[src/rtl/ps2_keyboard_ascii_if.sv]
// Host-side FIFO interface of the PS/2 keyboard receiver: pop handshake, head byte and ASCII view.
interface ps2_keyboard_ascii_if;
  logic       nextdata_n;
  logic       uppercase;
  logic [7:0] data;
  logic       ready;
  logic       overflow;
  logic [7:0] ascii;

  modport master (
    input  nextdata_n,
    input  uppercase,
    output data,
    output ready,
    output overflow,
    output ascii
  );

  modport slave (
    output nextdata_n,
    output uppercase,
    input  data,
    input  ready,
    input  overflow,
    input  ascii
  );
endinterface

[src/rtl/ps2_keyboard_ascii.sv]
// PS/2 keyboard receiver with 8-entry scan-code FIFO and combinational ASCII translation.
// Optional macro PS2_PARITY_CHECK_EN enables odd-parity frame validation.
module ps2_keyboard_ascii (
  input  logic                  clk,
  input  logic                  rst,
  input  logic                  ps2_clk,
  input  logic                  ps2_data,
  ps2_keyboard_ascii_if.master  bus
);

  logic [2:0] clk_sync;
  logic [2:0] data_sync;
  logic       clk_prev;
  logic [3:0] bit_cnt;
  logic [9:0] shreg;
  logic [7:0] mem [8];
  logic [2:0] wr_ptr;
  logic [2:0] rd_ptr;
  logic [3:0] count;
  logic       overflow_q;

  logic       fall;
  logic       bit_in;
  logic       frame_ok;
  logic       push;
  logic       pop;
  logic       full;
  logic       do_write;

  assign fall   = clk_prev & ~clk_sync[2];
  assign bit_in = data_sync[2];

  // On the stop bit, shreg holds {parity, data[7:0], start}.
`ifdef PS2_PARITY_CHECK_EN
  assign frame_ok = ~shreg[0] & bit_in & (^shreg[9:1]);
`else
  assign frame_ok = ~shreg[0] & bit_in;
`endif

  assign push     = fall && (bit_cnt == 4'd10) && frame_ok;
  assign pop      = (count != 4'd0) && !bus.nextdata_n;
  assign full     = (count == 4'd8);
  assign do_write = push && (!full || pop);

  always_ff @(posedge clk) begin
    if (rst) begin
      clk_sync   <= 3'b111;
      data_sync  <= 3'b111;
      clk_prev   <= 1'b1;
      bit_cnt    <= 4'd0;
      shreg      <= 10'd0;
      wr_ptr     <= 3'd0;
      rd_ptr     <= 3'd0;
      count      <= 4'd0;
      overflow_q <= 1'b0;
    end else begin
      clk_sync  <= {clk_sync[1:0], ps2_clk};
      data_sync <= {data_sync[1:0], ps2_data};
      clk_prev  <= clk_sync[2];
      if (fall) begin
        if (bit_cnt == 4'd10) begin
          bit_cnt <= 4'd0;
        end else if (!(bit_cnt == 4'd0 && bit_in)) begin
          // Idle bits while hunting for a start bit are skipped to resync after reset.
          shreg   <= {bit_in, shreg[9:1]};
          bit_cnt <= bit_cnt + 4'd1;
        end
      end
      if (do_write) wr_ptr <= wr_ptr + 3'd1;
      if (pop)      rd_ptr <= rd_ptr + 3'd1;
      unique case ({do_write, pop})
        2'b10:   count <= count + 4'd1;
        2'b01:   count <= count - 4'd1;
        default: count <= count;
      endcase
      if (push && full && !pop) overflow_q <= 1'b1;
    end
  end

  always_ff @(posedge clk) begin
    if (!rst && do_write) mem[wr_ptr] <= shreg[8:1];
  end

  assign bus.data     = mem[rd_ptr];
  assign bus.ready    = (count != 4'd0);
  assign bus.overflow = overflow_q;

  logic [7:0] letter;
  logic [7:0] symbol;

  always_comb begin
    letter = 8'h00;
    symbol = 8'h00;
    case (bus.data)
      8'h1C: letter = 8'h61;
      8'h32: letter = 8'h62;
      8'h21: letter = 8'h63;
      8'h23: letter = 8'h64;
      8'h24: letter = 8'h65;
      8'h2B: letter = 8'h66;
      8'h34: letter = 8'h67;
      8'h33: letter = 8'h68;
      8'h43: letter = 8'h69;
      8'h3B: letter = 8'h6A;
      8'h42: letter = 8'h6B;
      8'h4B: letter = 8'h6C;
      8'h3A: letter = 8'h6D;
      8'h31: letter = 8'h6E;
      8'h44: letter = 8'h6F;
      8'h4D: letter = 8'h70;
      8'h15: letter = 8'h71;
      8'h2D: letter = 8'h72;
      8'h1B: letter = 8'h73;
      8'h2C: letter = 8'h74;
      8'h3C: letter = 8'h75;
      8'h2A: letter = 8'h76;
      8'h1D: letter = 8'h77;
      8'h22: letter = 8'h78;
      8'h35: letter = 8'h79;
      8'h1A: letter = 8'h7A;
      8'h45: symbol = 8'h30;
      8'h16: symbol = 8'h31;
      8'h1E: symbol = 8'h32;
      8'h26: symbol = 8'h33;
      8'h25: symbol = 8'h34;
      8'h2E: symbol = 8'h35;
      8'h36: symbol = 8'h36;
      8'h3D: symbol = 8'h37;
      8'h3E: symbol = 8'h38;
      8'h46: symbol = 8'h39;
      8'h29: symbol = 8'h20;
      8'h5A: symbol = 8'h0D;
      8'h66: symbol = 8'h08;
      8'h0D: symbol = 8'h09;
      8'h76: symbol = 8'h1B;
      default: begin
        letter = 8'h00;
        symbol = 8'h00;
      end
    endcase
  end

  // Upper case differs from lower case only in bit 5.
  assign bus.ascii = (letter != 8'h00) ?
                     (bus.uppercase ? {letter[7:6], 1'b0, letter[4:0]} : letter) : symbol;

endmodule

[src/flat_wrapper.sv]
// flat-port wrapper written by rule: the top's interface ports become plain ports
module ps2_keyboard_ascii_flat 
  (clk, rst, ps2_clk, ps2_data, bus_nextdata_n, bus_uppercase, bus_data, bus_ready, bus_overflow, bus_ascii);
  ps2_keyboard_ascii_if bus_i ();
  input  logic clk;
  input  logic rst;
  input  logic ps2_clk;
  input  logic ps2_data;
  input wire logic [$bits(bus_i.nextdata_n)-1:0] bus_nextdata_n;
  input wire logic [$bits(bus_i.uppercase)-1:0] bus_uppercase;
  output wire logic [$bits(bus_i.data)-1:0] bus_data;
  output wire logic [$bits(bus_i.ready)-1:0] bus_ready;
  output wire logic [$bits(bus_i.overflow)-1:0] bus_overflow;
  output wire logic [$bits(bus_i.ascii)-1:0] bus_ascii;
  assign bus_i.nextdata_n = bus_nextdata_n;
  assign bus_i.uppercase = bus_uppercase;
  assign bus_data = bus_i.data;
  assign bus_ready = bus_i.ready;
  assign bus_overflow = bus_i.overflow;
  assign bus_ascii = bus_i.ascii;
  ps2_keyboard_ascii u_core (.clk(clk), .rst(rst), .ps2_clk(ps2_clk), .ps2_data(ps2_data), .bus(bus_i));
endmodule
[config.mk]
export PLATFORM = ihp-sg13g2
export DESIGN_NAME = ps2_keyboard_ascii_flat
export DESIGN_NICKNAME = d
export VERILOG_FILES = /design/src/rtl/ps2_keyboard_ascii_if.sv /design/src/rtl/ps2_keyboard_ascii.sv /design/src/flat_wrapper.sv
export SDC_FILE = /design/constraint.sdc
export NUM_CORES = 1
export LEC_CHECK = 0
export BUFFER_PORTS_ARGS = -buffer_cell sg13g2_buf_2
export CORE_ASPECT_RATIO = 0.9
export CORE_MARGIN = 30
export CORE_UTILIZATION = 28
export DETAILED_ROUTE_END_ITERATION = 8
export PLACE_DENSITY = 0.47
export SYNTH_ARGS = -nofsm -noshare
export SYNTH_HDL_FRONTEND = slang
export SYNTH_SLANG_ARGS = --single-unit
export TNS_END_PERCENT = 50
[constraint.sdc]
create_clock -name clk -period 1.6 [get_ports clk]
set_input_delay 0.08 -clock clk [delete_from_list [all_inputs] [get_ports clk]]
set_output_delay 0.08 -clock clk [all_outputs]
set_load 0.1 [all_outputs]
# After elaboration in Yosys (flattened, before gate mapping)
# Memory sizes are Yosys's and may differ from the RTL's. A register that Yosys moved wholly into a read port is not among the register bits.
# Index checks and enable logic that the tools add are counted.
# word_totals
regBits	32
latch_bits	0
mem_bits_rw	64
mem_bits_ro	0
input_bits	6
out_inout_bits	18
elab_cells	97
mem_count	1
# memory_table
name	words	width	rd	rd_ports_with_merged_regs	wr	line_no	text
u_core.mem	8	8	1	1	1	ps2_keyboard_ascii.sv:16	logic [7:0] mem [8];
# op_classes
n_addsub	5
mul	0
n_div	0
magnitude_cmp	0
n_eq_ne	46
n_shift	0
muxes	11
bitwise	6
reduce_logical	19
# op_table
cell	count
equality test 8 x 6 -> 1 bit (second input constant)	23
one-hot mux 7 bit (26 select lines)	1
one-hot mux 6 bit (15 select lines)	1
equality test 8 x 7 -> 1 bit (second input constant)	10
equality test 8 x 5 -> 1 bit (second input constant)	7
adder 4 x 1 -> 4 bit (second input constant)	2
equality test 4 bit (second input constant)	2
equality test 8 x 4 -> 1 bit (second input constant)	1
logical AND 1 bit	8
two-way mux 4 bit	2
one-hot mux 4 bit (2 select lines)	1
nonzero test 8 bit	1
two-way mux 7 bit	1
adder 3 x 1 -> 3 bit (second input constant)	2
two-way mux 3 bit	2
two-way mux 6 bit	1
logical NOT 1 bit	4
logical NOT 4 bit	1
inverter 1 bit	4
nonzero test 4 bit	1
subtractor 4 x 1 -> 4 bit (second input constant)	1
AND reduction 3 bit	1
bitwise AND 1 bit	2
equality test 2 x 1 -> 1 bit (second input constant)	1
6 further kinds	7

# Longest topological paths before layout
# depth
ltp_word	8
depth_mapped	13
ltp_nobuf	8

# Worst setup path before layout
# OpenSTA, ideal clock, no wires.
# synth_path
path_type	flip-flop to output port
start	register (tool-made name)
end	output bus_ascii[5]
arrival_ns	2.901
t_required_ns	1.520
setup_slack_ns	-1.381
path_stages_with_launch	11
path_buffers	3
cell_sequence	dfrbpq_1 -> buf_16 -> mux4_1 -> mux2_1 -> buf_8 -> buf_1 -> nand3b_1 -> a21o_1 -> and4_1 -> nand4_1 -> a21o_1
# synth_lines
item	line_no	text
end, declared	flat_wrapper.sv:14	output wire logic [$bits(bus_i.ascii)-1:0] bus_ascii;

==> metrics.cfg <==
[pwr]
total_power_mw = 6.07
power.density_nw_per_um2 = 468
ir_drop_mv = 5.93
p_leak_nw = 1480

[detailed_routing]
wl_per_cell_um = 24.5
antenna_left = 0
vias_per_cell = 5.59
wl_metal2_um = 9490
drt_iter0_markers = 203
vias = 4226
drc_errors = 0
wl_metal3_um = 8120
firstDrtPassIters = 4
drt-total-wl_um = 18500
wl_metal4_um = 908

[worst_setup_path]
reg2reg_depth = 9
critPathCaptureType = output port
cp.arrival_ps = 2030
crit_path_start_kind = register
r2r-end = u_core.mem[7][6]$_DFFE_PP_
critPathKind = register to output port
crit_required_ps = 1520
timing.rr.start = u_core.clk_prev$_SDFF_PP1_
crit_fanout = 8
crit_end = bus_ascii[3]
r2r_setup_slack_ps = 120

[run]
maxCapViolCount = 0

[timing]
finalSetupViolCount = 7
maxSlewViolCount = 0
fmax_mhz = 474
drv_fanout = 1
fin_crit_ps = 2110
setup_ws_ps = -511
tightestPinTransition_ps = 254
rsz0062_at_grt = true
fin_crit_sh = 1.32
hold_violations = 0
relSlewSlack = 0.899
fin_skew_ps = 12.0

[floorplanning]
die_area_um2 = 61700
die_y_um = 239
row_count = 47
initial_core_util = 0.282
core-area_um2 = 35200
die_w_um = 259
io-pin-count = 24
tapCellCount = 0

[yosys]
synth.avg_cell_area_um2 = 20.0
synth_seq_cells = 99
yosysWarnings = 1
yosysSeqAreaShare = 0.488
ys.flop_type = dfrbpq_1
syn-instance-count = 497
ys_types = 37
synthesis.area_um2 = 9940

[cts]
cts_root_buf = buf_8
clock_latency_ps = 300
cts_tree = done
cts_buffers = 17
htreeDepth = 4
clk_path_buf_depth = 2
cts_sinks = 99
path_clk_slew_ps = 30

[final_layout]
fin_util = 0.368
drive_gt1_frac = 0.169
antennaDiodeCount = 0
fin_nets = 751
multi_input_area_um2 = 4400
final_cells = 756
n_fill_cell = 2194
syn_to_final_growth_pct = 30.6
layout.area.seq_um2 = 4860

[grt]
grt_usage = 0.0406
antenna_found_initial = 0
grt_max_degree = 17
overflow = 0
grt_pass1_wl_um = 29000
grt_pass1_vias = 4391

[placement]
place.gp.congestion = 0.494
place_ws_ps = -262
placed_cells = 695
place_hpwl_um = 13300
portBuffers = 22

[run_status]
status = finished with violations
violations = fanout limit, setup timing

[min_path]
hold_path.class = primary input to register

-- layout make-up --
cell class / instances / share of cell area
timing repair buffer: 183 / 0.162
clock buffer: 17 / 0.0578
inverter: 13 / 0.00545
multi-input combinational: 331 / 0.339
tie: 100 / 0.0559
sequential: 99 / 0.374
clock inverter: 13 / 0.00545
-- routing by layer --
metal / GRT usage / share of wire / up-vias
Metal5: 0 / 0 / -
Metal4: 0.000276 / 0.049 / 0
Metal3: 0.0671 / 0.44 / 146
Metal2: 0.0979 / 0.51 / 1843
Metal1: - / - / 2237
-- worst min path at each step --
stage               depth (start not counted)  slack, ps                               end            from
CTS                                         5        100  u_core.bus.overflow$_SDFFE_PP0P_  bus_nextdata_n
global placement                            2        250    u_core.data_sync[0]$_SDFF_PP1_        ps2_data
detailed placement                          2        250     u_core.clk_sync[0]$_SDFF_PP1_         ps2_clk
floorplan                                   1        190     u_core.clk_sync[0]$_SDFF_PP1_         ps2_clk
finish                                      5        110  u_core.bus.overflow$_SDFFE_PP0P_  bus_nextdata_n
global route                                5        110  u_core.bus.overflow$_SDFFE_PP0P_  bus_nextdata_n
-- critical path, cell delays in order (launching register included) --
cell	delay, ps
dfrbpq_2	260
buf_16	120
mux4_1	220
mux2_2	150
buf_2	100
nor2b_2	90
buf_2	110
buf_1	70
inv_1	50
a22oi_1	90
o21ai_1	70
nand3b_1	50
nand4_1	130
buf_4	110
buf_16	90
-- report_power, final --
part	internal, mW	total [mW]	switching (mW)
clock	1.52	2.29	0.767
sequential	3.40	3.43	0.0364
combinational	0.155	0.347	0.192
total	5.07	6.07	0.995
-- metrics by stage --
| stage | hold WS, ps | cell area (µm²) | setup TNS [ps] |
|---|---|---|---|
| CTS | 98.8 | 12700 | -3720 |
| detailed placement | 248 | 11600 | -1610 |
| global placement | 248 | 11600 | -1700 |
| floorplan | 185 | 10700 | -4210 |
| global route | 107 | 13000 | -4620 |
| finish | 109 | 13000 | -3480 |
-- kinds of logic (layout without fill, tap and decap cells) --
family,Yosys count,after routing,synth area share
and+or+nand+nor,167,167,0.159
muxes,91,91,0.199
buffers and inverters,65,226,0.0747
AOI/OAI and AO/OA,61,61,0.0606
xor gates and xnor gates,12,12,0.0175
DFF,99,99,0.488
other,2,100,0.00146
-- cell usage after synthesis (all sizes together) (13+ instances only) --
| master | count | area [µm²] |
|---|---|---|
| nand3 | 20 | 181 |
| dfrbpq | 99 | 4850 |
| nand2b | 16 | 145 |
| nand4 | 17 | 185 |
| a21oi | 23 | 209 |
| nand2 | 30 | 229 |
| o21ai | 22 | 200 |
| mux2 | 75 | 1370 |
| nor2 | 29 | 221 |
| buf | 52 | 671 |
| nor2b | 15 | 154 |
| nor3 | 13 | 169 |
| inv | 13 | 70.8 |
| mux4 | 16 | 610 |
-- state kept, by name, summed over array words and instances, names as in the netlist, named ones only --
register and count:
u_core.shreg 10, u_core.data_sync 3, u_core.bit_cnt 4, u_core.mem 64
u_core.wr_ptr 3, u_core.bus.overflow 1, u_core.rd_ptr 3, u_core.clk_prev 1
u_core.clk_sync 3, u_core.count 4
-- cells in the final DEF, fill, tap and decap left out, types with 4 or more instances in the layout --
cell type / instances
nor3_2: 8
a22oi_1: 7
xnor2_1: 9
a21o_1: 6
nand2_2: 6
nor3_1: 5
nand3_1: 20
tiehi: 99
a21oi_1: 22
o21ai_1: 22
nand4_1: 17
nor2_1: 23
buf_1: 114
mux4_1: 16
buf_4: 10
buf_8: 18
or2_1: 8
nor2_2: 6
inv_1: 26
nand2b_1: 15
nor2b_2: 6
dfrbpq_1: 96
nand2_1: 24
nor2b_1: 9
mux2_1: 67
buf_2: 30
nand3b_1: 5
mux2_2: 8
buf_16: 25
and2_1: 4
-- repair_timing --
action | CTS | global route
endpoints found under the setup margin | 23 | 77
gates resized for setup | 33 | 22
hold endpoints to repair | 4 | 0
hold buffers | 3 | 0
setup buffers | 16 | 14
pin swaps | 17 | 21
(Power assumes the default switching activity.)
